[src/rtl/cpu_sequencer.sv]
// cpu_sequencer: fetch/decode/read/calc/write sequencer; imem fetch port, rf read/write ports, alu control/status, pc/busy/halted/err status
module cpu_sequencer #(
  parameter int DATA_WIDTH = 8,
  parameter int BUS_WIDTH = 8,
  parameter int OPCODE_WIDTH = 6,
  localparam int IW = OPCODE_WIDTH + 3 * BUS_WIDTH
) (
  input  logic                    clk,
  input  logic                    rstn,
  input  logic                    start,
  output logic                    imem_req,
  output logic [BUS_WIDTH-1:0]    imem_addr,
  input  logic                    imem_ack,
  input  logic [IW-1:0]           imem_data,
  output logic [BUS_WIDTH-1:0]    rf_raddr1,
  output logic [BUS_WIDTH-1:0]    rf_raddr2,
  input  logic [DATA_WIDTH-1:0]   rf_rdata1,
  input  logic [DATA_WIDTH-1:0]   rf_rdata2,
  output logic                    rf_we,
  output logic [BUS_WIDTH-1:0]    rf_waddr,
  output logic [DATA_WIDTH-1:0]   rf_wdata,
  output logic                    alu_en,
  output logic [OPCODE_WIDTH-1:0] alu_opcode,
  output logic [DATA_WIDTH-1:0]   alu_value1,
  output logic [DATA_WIDTH-1:0]   alu_value2,
  output logic [BUS_WIDTH-1:0]    alu_addr1,
  output logic [BUS_WIDTH-1:0]    alu_addr2,
  input  logic [DATA_WIDTH-1:0]   alu_result,
  input  logic                    alu_calc_done,
  input  logic                    alu_err,
  input  logic                    alu_finish,
  output logic [BUS_WIDTH-1:0]    pc,
  output logic                    busy,
  output logic                    halted,
  output logic                    err
);
  typedef enum logic [2:0] {IDLE, FETCH, DECODE, SREAD, SCALC, SWRITE, HALT} state_t;
  state_t state;
  logic [IW-1:0] ir;
  logic [OPCODE_WIDTH-1:0] op;
  logic unused;
  assign op = ir[IW-1 -: OPCODE_WIDTH];
  assign rf_waddr = ir[3*BUS_WIDTH-1 -: BUS_WIDTH];
  assign rf_raddr1 = ir[2*BUS_WIDTH-1 -: BUS_WIDTH];
  assign rf_raddr2 = ir[BUS_WIDTH-1:0];
  assign alu_addr1 = rf_raddr1;
  assign alu_addr2 = rf_raddr2;
  assign rf_wdata = alu_result;
  assign imem_addr = pc;
  assign imem_req = state == FETCH;
  assign alu_en = state == SCALC;
  assign rf_we = state == SWRITE;
  assign halted = state == HALT;
  assign busy = !(state == IDLE || state == HALT);
  assign unused = alu_finish;
  always_ff @(posedge clk or negedge rstn)
    if (!rstn) begin
      state <= IDLE;
      pc <= '0;
      ir <= '0;
      alu_opcode <= '0;
      alu_value1 <= '0;
      alu_value2 <= '0;
      err <= 1'b0;
    end else begin
      case (state)
        IDLE, HALT: if (start) begin
          pc <= '0;
          err <= 1'b0;
          state <= FETCH;
        end
        FETCH: if (imem_ack) begin
          ir <= imem_data;
          alu_opcode <= imem_data[IW-1 -: OPCODE_WIDTH];
          state <= DECODE;
        end
        DECODE: begin
          state <= &op ? HALT : ~|op ? FETCH : SREAD;
          pc <= ~|op ? pc + 1'b1 : pc;
        end
        SREAD: begin
          alu_value1 <= rf_rdata1;
          alu_value2 <= rf_rdata2;
          state <= SCALC;
        end
        SCALC: if (alu_err) begin
          err <= 1'b1;
          state <= HALT;
        end else if (alu_calc_done) state <= SWRITE;
        SWRITE: begin
          pc <= pc + 1'b1;
          state <= FETCH;
        end
        default: state <= IDLE;
      endcase
    end
endmodule

[config.mk]
export PLATFORM = asap7
export DESIGN_NAME = cpu_sequencer
export DESIGN_NICKNAME = d
export VERILOG_FILES = /design/src/rtl/cpu_sequencer.sv
export SDC_FILE = /design/constraint.sdc
export NUM_CORES = 1
export LEC_CHECK = 0
export ABC_CLOCK_PERIOD_IN_PS = 200
export BUFFER_PORTS_ARGS = -buffer_cell BUFx2_ASAP7_75t_R
export CAP_MARGIN = 0
export CORE_MARGIN = 2.5
export CORE_UTILIZATION = 45
export CORNER = BC
export DETAILED_ROUTE_END_ITERATION = 10
export PLACE_DENSITY = 0.76
export RECOVER_POWER = 100
export SYNTH_ARGS = -nofsm -noshare
export SYNTH_HDL_FRONTEND = slang
export SYNTH_SLANG_ARGS = --single-unit
[constraint.sdc]
# times in ps, capacitances in fF
create_clock -name clk -period 200 [get_ports clk]
set_input_delay 20 -clock clk [delete_from_list [all_inputs] [get_ports clk]]
set_output_delay 20 -clock clk [all_outputs]
set_load 5 [all_outputs]
==> impl_metrics.py, run 1 <==
metrics = {
    "setup_path": {
        "worst-setup-path-type": "flip-flop to flip-flop",
        "critPathLaunch": "state[2]",
        "reg2reg_slack_ps": 8,
        "worstSetupStartpointType": "flip-flop",
        "rr_endpoint": "imem_addr[2]",
        "path_max_fanout": 9,
        "r2r-start": "state[2]",
        "ff2ff_path_depth": 6,
        "worst_ep_arrival_time_ps": 221,
        "end_kind": "flip-flop",
        "required_ps": 229,
    },
    "cts": {
        "cts_root_buf": "BUFx2",
        "clock_latency_ps": 43,
        "cts_max_level": 3,
        "clkSlewWorstSetupHoldPaths_ps": 21,
        "cts.sinks": 58,
        "cts_tree": "done",
        "numCtsBuffers": 9,
        "clk_path_buf_depth": 2,
    },
    "pwr": {
        "p_leak_nw": 31.2,
        "powerDensity_mw_per_mm2": 45100,
        "ir_worst_vdd_uv": 12600,
    },
    "sta": {
        "finalHoldViolCount": 0,
        "worst_slew_margin_rel_pct": 64.1,
        "min_period_over_period_pct": 96.0,
        "tightestPinTransition_ps": 115,
        "slew_viol_final": 0,
        "setup_tns_ps": 0,
        "clock_skew_ps": 3.07,
        "period_needed_ps": 192,
        "timing.hold.ws_ps": 2.26,
        "setup_viol": 0,
        "fmax_mhz": 5210,
        "rsz0062_at_grt": "false",
    },
    "die": {
        "start_util_pct": 47.4,
        "core_um2": 92.9,
        "num_io_pins": 153,
        "die_h_um": 14.9,
        "dieArea_um2": 222,
        "die_w_um": 14.9,
        "core.rowCount": 35,
    },
    "route": {
        "first_iter_violations": 90,
        "m2_length_um": 396,
        "wl_m4_um": 201,
        "via_per_inst": 5.60,
        "ant_nets": 0,
        "vias": 3822,
        "wl_um": 1260,
        "drtPass1Iterations": 3,
        "m3WireLength_um": 580,
        "drc": 0,
        "routedWlPerCell_um": 1.85,
    },
    "synthesis": {
        "synthTopCellsByCount": "64 x INVx1, 58 x DFFASRHQNx1, 55 x AO21x1",
        "synth_area_leaders": "DFFASRHQNx1 50%, AO21x1 11%, NOR2x1 10%, INVx1 6.4%, BUFx2 6.3%",
        "yosysTopAreaCell": "DFFASRHQNx1",
        "synth.cell_area_um2": 44.0,
        "ys.flop_type": "DFFASRHQNx1",
        "yosysMostFrequentCell": "INVx1",
        "postSynthCellCount": 332,
        "synth-seq-cells": 58,
        "yosysWarnings": 1,
        "yosysSeqAreaShare_pct": 49.9,
        "syn_area_per_cell_um2": 0.133,
        "synth_cell_type_count": 30,
        "synth_top_area_share_pct": 49.9,
        "synthArstFlopShare_pct": 100,
    },
    "cells_and_area": {
        "drive_gt1_share_pct": 48.9,
        "diodes": 0,
        "finalNetCount": 670,
        "layout-area-overhead-vs-synth_pct": 48.9,
    },
    "global_route": {
        "grt_pass1_vias": 3803,
        "grt_overflow": 0,
        "grt_usage_pct": 6.77,
        "grt_pass1_wl_um": 1950,
        "grt_max_degree": 36,
    },
    "place": {
        "dp_hpwl_um": 942,
        "gp_congestion": 0.505,
        "portBuffers": 135,
    },
    "status": {
        "status": "completed",
    },
    "min_path": {
        "hp-class": "input pin to asynchronous set/reset pin",
    },
    "flow_run": {
        "drv_cap": 0,
    },
}
-- flip-flops by register name, summed over array words and instances, names as in the netlist --
register    cells
ir             30
imem_addr       8
state           3
alu_value2      8
alu_value1      8
err             1
-- where the power goes --
part	leakage [nW]	internal, W	switching [W]	total [W]
clock network	1.46	0.000216	0.000153	0.000369
registers	6.52	0.000687	0.000149	0.000836
logic	23.2	0.000718	0.00104	0.00175
-- stage by stage --
step                      worst slack (ps)  std cells  utilization, %  power, W  area [um2]
after global routing                 0.928        682            70.6   0.00307        65.6
after floorplan                       12.6        389               -   0.00215        46.5
after CTS                             1.76        680            71.0   0.00299        65.9
after global placement                12.1        567            61.3   0.00255        56.9
after detailed placement              10.0        567            61.3   0.00257        56.9
final                                 8.08        682            70.6   0.00296        65.6
-- critical path, cell delays in order, from the launching register on --
cell and delay (ps):
DFFASRHQNx1 50, BUFx2 21, AND2x2 16, AND4x2 33, NOR2x2 18, OR4x1 32
OAI21x1 6
-- placed cells by master (no fill, tap or decap), types with 8 or more instances in the layout --
| master | netlist | final |
|---|---|---|
| TIEHIx1 | 1 | 58 |
| AO21x1 | 55 | 55 |
| DFFASRHQNx1 | 58 | 58 |
| NOR2x1 | 51 | 51 |
| BUFx2 | 38 | 252 |
| INVx1 | 64 | 64 |
| BUFx3 | 6 | 9 |
| OA21x2 | 8 | 8 |
-- worst max-delay path by stage --
| stage | endpoint | slack, ps | depth (start not counted) |
|---|---|---|---|
| global route | alu_en | 0.9 | 4 |
| CTS | alu_en | 2 | 4 |
| global placement | imem_addr[5] | 12 | 5 |
| detailed placement | imem_addr[5] | 10 | 5 |
| finish | imem_addr[2] | 8 | 6 |
| floorplan | imem_addr[5] | 13 | 6 |
-- kinds of logic (layout without fill, tap and decap cells) --
| group | count (synthesis) | in the layout | share of synthesized area (%) |
|---|---|---|---|
| AOI/OAI and AO/OA | 82 | 82 | 18.1 |
| and+or+nand+nor | 82 | 82 | 17.7 |
| DFF | 58 | 58 | 49.9 |
| buffers and inverters | 109 | 332 | 14.2 |
| other | 1 | 58 | 0.0993 |
-- metal layers --
layer | GRT usage [%] | up-vias | part of all wire (%)
M1 | - | 1506 | -
M2 | 12.0 | 1960 | 31
M3 | 13.0 | 277 | 46
M4 | 5.37 | 77 | 16
M5 | 3.01 | 2 | 6.4
M6 | 0.0269 | 0 | 0
M7 | 0 | - | 0
-- cell type report --
| cell class | count | area, um2 |
|---|---|---|
| multi-input combinational | 164 | 15.7 |
| inverter | 64 | 2.80 |
| timing repair buffer | 254 | 18.8 |
| clock buffer | 14 | 1.76 |
| sequential | 58 | 22.0 |
| fill | 468 | 27.3 |
| tap | 70 | 2.04 |
| tie | 58 | 2.54 |
-- timing repair --
action,CTS,global route
setup buffers,2,1
hold endpoints to repair,70,1
endpoints found under the setup margin,2,2
gates resized for setup,1,2
hold buffers,97,1
cloned,0,0
Note: power is estimated with default switching activity, not from simulation.
==> inputs of run 2 (changes only) <==
==> config.mk (replaced) <==
export PLATFORM = asap7
export DESIGN_NAME = cpu_sequencer
export DESIGN_NICKNAME = d
export VERILOG_FILES = /design/src/rtl/cpu_sequencer.sv
export SDC_FILE = /design/constraint.sdc
export NUM_CORES = 1
export LEC_CHECK = 0
export ABC_CLOCK_PERIOD_IN_PS = 210
export BUFFER_PORTS_ARGS = -buffer_cell BUFx4_ASAP7_75t_R
export CAP_MARGIN = 0
export CORE_MARGIN = 2.5
export CORE_UTILIZATION = 49
export CORNER = BC
export DETAILED_ROUTE_END_ITERATION = 10
export PLACE_DENSITY = 0.82
export RECOVER_POWER = 100
export SYNTH_ARGS = -nofsm -noshare
export SYNTH_HDL_FRONTEND = slang
export SYNTH_SLANG_ARGS = --single-unit
==> constraint.sdc (replaced) <==
# times in ps, capacitances in fF
create_clock -name clk -period 210 [get_ports clk]
set_input_delay 21 -clock clk [delete_from_list [all_inputs] [get_ports clk]]
set_output_delay 21 -clock clk [all_outputs]
set_load 5 [all_outputs]
==> impl_metrics.py, run 2 (same netlist as run 1, synthesis figures left out) <==
metrics = {
    "status": {
        "status": "completed",
    },
    "cells_and_area": {
        "instances_no_fill": 641,
        "largest_reg_flops": 30,
        "regArea_um2": 22.0,
        "final_cell_mix": "134 x BUFx4, 81 x BUFx2, 64 x INVx1",
        "multi_input_area_um2": 15.6,
        "layout-area-overhead-vs-synth_pct": 50.1,
        "final_common_cell": "BUFx4",
        "largest-register": "ir",
        "nFillCells": 383,
        "design_area_um2": 66.1,
        "finalNetCount": 630,
        "drive_gt1_share_pct": 45.2,
        "diodes": 0,
    },
    "setup_path": {
        "end_kind": "flip-flop",
        "cp_slowest_cell": "DFFASRHQNx1",
        "r2r-start": "ir[26]",
        "path_max_fanout": 9,
        "worst-setup-path-type": "flip-flop to flip-flop",
        "required_ps": 241,
        "cp_top_family": "simple AND/OR/NAND/NOR gates",
        "critPathLaunch": "ir[26]",
        "worst_ep_arrival_time_ps": 234,
        "path_cells": "AND4x2 > AND4x2 > NOR2x1 > OR4x1 > OAI21x1",
        "slowest_delay_ps": 53,
        "path_buf_inv": 0,
        "crit_path_frequent_cell": "AND4x2",
        "worstSetupStartpointType": "flip-flop",
    },
    "global_route": {
        "grt_overflow": 0,
        "grt_usage_pct": 6.94,
        "grt_pass1_vias": 3489,
        "grt_max_degree": 59,
        "grt_pass1_wl_um": 1850,
    },
    "min_path": {
        "worstHoldStart": "imem_data[28]",
        "hp-class": "input pin to flip-flop",
    },
    "cts": {
        "cts_max_level": 3,
        "clk_path_buf_depth": 2,
        "cts.sinks": 58,
        "clock_latency_ps": 45,
        "cts_tree": "done",
        "cts_root_buf": "BUFx2",
        "numCtsBuffers": 9,
        "clkSlewWorstSetupHoldPaths_ps": 23,
    },
    "route": {
        "vias": 3722,
        "routedWlPerCell_um": 1.93,
        "ant_nets": 0,
        "drc": 0,
        "via_per_inst": 5.81,
        "m3WireLength_um": 538,
        "wl_um": 1240,
        "m2_length_um": 368,
        "top_layer": "M5",
        "first_iter_violations": 134,
        "wl_m4_um": 233,
        "drtPass1Iterations": 4,
    },
    "sta": {
        "fmax_mhz": 4940,
        "worst_slew_margin_rel_pct": 34.3,
        "slew_viol_final": 0,
        "setup_tns_ps": 0,
        "clock_skew_ps": 3.92,
        "finalHoldViolCount": 0,
        "rsz0062_at_grt": "false",
        "period_needed_ps": 202,
        "min_period_over_period_pct": 96.4,
        "tightestPinTransition_ps": 210,
        "setup_viol": 0,
    },
    "pwr": {
        "power.total_w": 0.00291,
        "ir_worst_vdd_uv": 11200,
        "powerDensity_mw_per_mm2": 44000,
        "p_leak_nw": 33.0,
    },
    "die": {
        "core_um2": 86.3,
        "start_util_pct": 51.0,
        "die_h_um": 14.5,
        "num_io_pins": 153,
        "core.rowCount": 34,
        "die_w_um": 14.5,
        "dieArea_um2": 210,
    },
    "place": {
        "dp_hpwl_um": 938,
        "dpl.cell_count": 559,
        "portBuffers": 135,
        "gp_congestion": 0.548,
        "place_area_um2": 60.1,
    },
    "flow_run": {
        "drv_cap": 0,
    },
}
## run 2: cell types whose count changed in the layout (fill, tap and decap cells not counted), moves of 2 or more
cell and delta:
BUFx2 -171, BUFx4 +134, BUFx12 -2, BUFx3 -2
INVx4 +2
## run 2: what timing repair did
| item | CTS | global route |
|---|---|---|
| resized for setup | 0 | 1 |
| endpoints found under the setup margin | 1 | 2 |
| hold endpoints to repair | 104 | 20 |
| hold buffers | 47 | 17 |
| setup buffers | 1 | 2 |
## run 2: area by class of cell
class                           instances  area share (%)
Clock inverter                          3           0.375
Sequential cell                        58            33.3
Multi-Input combinational cell        164            23.5
Tap cell                               68            3.00
Timing Repair Buffer                  214            29.8
Tie cell                               58            3.84
Inverter                               64            4.24
Clock buffer                           12            1.96
## run 2: path summary, 6_finish.rpt
kind,endpoint,slack [ps],cells past startpoint
worst min-delay path,ir[28],3,3
max in group asynchronous,alu_value2[7],134,3
min in group asynchronous,alu_value1[1],24,3
worst max-delay path,imem_addr[6],8,5
worst max register to register,imem_addr[6],8,5
worst min register to register,imem_addr[2],41,1
## run 2: metal layers
layer	vias to the layer above	global-route usage, %
M4	99	7.09
M1	1427	-
M6	0	0
M5	0	3.58
M2	1929	11.6
M3	267	12.4
M7	-	0
## run 2: per-stage QoR
step | setup slack (ps) | util (%) | hold WS (ps)
after global placement | 18.9 | 69.7 | 40.1
after CTS | 0.392 | 75.6 | 1.20
after detailed placement | 17.6 | 69.7 | 40.9
after global routing | 1.12 | 76.6 | 0.119
after floorplan | 22.6 | - | 4.10
final | 7.56 | 76.6 | 3.40
## run 2: worst min-delay path, stage by stage
cell,delay [ps]
BUFx2,11
BUFx4,17
AO21x1,14
## run 2: report_power, final
part | internal (W) | switching (W)
sequential | 0.000655 | 0.000155
clock | 0.000150 | 0.000160
combinational | 0.000828 | 0.000962
total | 0.00163 | 0.00128
==> inputs of run 3 (changes only) <==
--- a/config.mk
+++ b/config.mk
@@ -5,11 +5,12 @@
 export SDC_FILE = /design/constraint.sdc
 export NUM_CORES = 1
 export LEC_CHECK = 0
+export ABC_AREA = 1
 export ABC_CLOCK_PERIOD_IN_PS = 210
 export BUFFER_PORTS_ARGS = -buffer_cell BUFx4_ASAP7_75t_R
 export CAP_MARGIN = 0
 export CORE_MARGIN = 2.5
-export CORE_UTILIZATION = 49
+export CORE_UTILIZATION = 50
 export CORNER = BC
 export DETAILED_ROUTE_END_ITERATION = 10
 export PLACE_DENSITY = 0.82
==> impl_metrics.py, run 3 <==
metrics = {
    "place": {
        "dpl.cell_count": 583,
        "gp_congestion": 0.535,
        "post-place-ws_ps": 20.3,
        "portBuffers": 135,
        "dp_hpwl_um": 988,
    },
    "die": {
        "num_io_pins": 153,
        "start_util_pct": 52.1,
        "dieArea_um2": 219,
        "core.rowCount": 35,
        "core_um2": 92.4,
        "die_h_um": 14.8,
        "die_w_um": 14.8,
    },
    "setup_path": {
        "r2r-start": "state[1]",
        "end_kind": "output port",
        "worst_ep_arrival_time_ps": 188,
        "path_max_fanout": 8,
        "worstSetupStartpointType": "flip-flop",
        "critPathLaunch": "state[1]",
        "worst-setup-path-type": "flip-flop to output port",
        "required_ps": 189,
    },
    "cts": {
        "cts_root_buf": "BUFx2",
        "clk_path_buf_depth": 2,
        "cts_max_level": 3,
        "clkSlewWorstSetupHoldPaths_ps": 23,
        "cts.sinks": 58,
        "numCtsBuffers": 9,
        "clock_latency_ps": 44,
        "cts_tree": "done",
    },
    "sta": {
        "setup_ws_ps": 1.45,
        "clock_skew_ps": 3.44,
        "period_needed_ps": 209,
        "worst_slew_margin_rel_pct": 37.2,
        "setup_viol": 0,
        "finalHoldViolCount": 0,
        "setup_tns_ps": 0,
        "tightestPinTransition_ps": 201,
        "min_period_over_period_pct": 99.3,
        "slew_viol_final": 0,
        "fmax_mhz": 4800,
        "rsz0062_at_grt": "true",
    },
    "synthesis": {
        "yosysWarnings": 1,
        "ys.flop_type": "DFFASRHQNx1",
        "yosysTopAreaCell": "DFFASRHQNx1",
        "syn_area_per_cell_um2": 0.133,
        "synth_cell_type_count": 29,
        "synth_area_leaders": "DFFASRHQNx1 46%, AND3x1 8.9%, AO21x1 8.7%, BUFx2 6.1%, INVx1 5.4%",
        "synth.cell_area_um2": 48.1,
        "yosysMostFrequentCell": "INVx1",
        "synthArstFlopShare_pct": 100,
        "synth_top_area_share_pct": 45.7,
        "yosysSeqAreaShare_pct": 45.7,
        "synthTopCellsByCount": "59 x INVx1, 58 x DFFASRHQNx1, 49 x AND3x1",
        "synth-seq-cells": 58,
        "postSynthCellCount": 361,
    },
    "route": {
        "first_iter_violations": 96,
        "drtPass1Iterations": 4,
        "via_per_inst": 6.04,
        "routedWlPerCell_um": 1.96,
        "wl_um": 1260,
        "drc": 0,
        "ant_nets": 0,
        "vias": 3870,
    },
    "cells_and_area": {
        "post-route-util_pct": 74.0,
        "largest_reg_flops": 30,
        "diodes": 0,
        "layout-area-overhead-vs-synth_pct": 41.9,
        "final_cell_mix": "134 x BUFx4, 59 x INVx1, 58 x DFFASRHQNx1, 58 x TIEHIx1, 52 x BUFx2",
        "nFillCells": 454,
        "instances_no_fill": 641,
        "largest-register": "ir",
        "finalNetCount": 627,
        "drive_gt1_share_pct": 39.4,
        "final_common_cell": "BUFx4",
    },
    "flow_run": {
        "drv_cap": 0,
    },
    "pwr": {
        "powerDensity_mw_per_mm2": 42900,
        "ir_worst_vdd_uv": 12600,
        "p_leak_nw": 35.2,
        "power.total_w": 0.00293,
    },
    "global_route": {
        "grt_pass1_vias": 3488,
        "grt_pass1_wl_um": 1850,
        "grt_overflow": 0,
        "grt_max_degree": 59,
        "grt_usage_pct": 6.69,
    },
    "status": {
        "status": "completed",
    },
    "min_path": {
        "worstHoldStart": "imem_data[11]",
        "hp-class": "input pin to flip-flop",
    },
}
==> run 3: cell types whose count changed after synthesis, sizes merged, moves of 3 or more <==
cell,change
OAI21,+7
AO21,-7
BUF,+5
NOR2,-32
XOR2,+4
OR3,-4
AOI21,+3
OA211,-5
AND2,-4
NAND3,+8
AND3,+42
NAND2,+27
OA21,-8
==> run 3: what timing repair did <==
| action | CTS | global route |
|---|---|---|
| pin swaps | 0 | 1 |
| setup buffers | 1 | 4 |
| resized for setup | 5 | 1 |
| gates cloned | 0 | 0 |
| hold buffers | 1 | 36 |
| hold endpoints to repair | 47 | 37 |
| endpoints found under the setup margin | 2 | 2 |
==> run 3: kinds of logic after synthesis <==
group | synth area share [%]
DFF | 45.7
AOI/OAI and AO/OA | 13.4
other | 0.0909
buffers and inverters | 15.1
and+or+nand+nor | 24.1
xor gates and xnor gates | 1.67
==> run 3: stage by stage <==
stage          hold WS, ps  instance area, um2
6_report              2.25                68.3
5_1_grt              0.273                68.3
4_1_cts             0.0551                65.4
3_5_place_dp          42.1                63.3
3_3_place_gp          42.1                63.3
2_1_floorplan         4.10                50.6
==> run 3: path summary, 6_finish.rpt <==
| path | endpoint | slack [ps] | cells after the start |
|---|---|---|---|
| min reg2reg | alu_value1[0] | 48 | 2 |
| max | busy | 1 | 6 |
| max reg2reg | imem_addr[3] | 9 | 8 |
| min in group asynchronous | ir[7] | 30 | 3 |
| max in group asynchronous | ir[24] | 134 | 3 |
| min | ir[11] | 2 | 3 |
==> run 3: metal layers <==
metal	routed length (um)	track usage (%)
M7	0	0
M6	0	0.0282
M5	124	4.12
M4	168	3.83
M3	571	12.3
M2	395	12.9
==> run 3: critical path: stages, from the launching register on <==
cell and delay, ps:
DFFASRHQNx1 48, BUFx6f 20, INVx11 8, OAI21x1 17, NOR2x2 13, INVx3 9, BUFx4 22
==> run 3: report_power, final <==
group          internal [W]  switching [W]
logic              0.000770        0.00111
registers          0.000629      0.0000746
clock network      0.000186       0.000160
total               0.00158        0.00135
==> run 3: cell type report <==
cell class	instances	area (um2)	share of cell area, %
Tap cell	70	2.04	2.99
Multi-Input combinational cell	188	18.9	27.7
Timing Repair Buffer	187	17.9	26.3
Sequential cell	58	22.0	32.2
Tie cell	58	2.54	3.71
Inverter	64	3.12	4.57
Clock inverter	2	0.175	0.256
Clock buffer	14	1.60	2.35
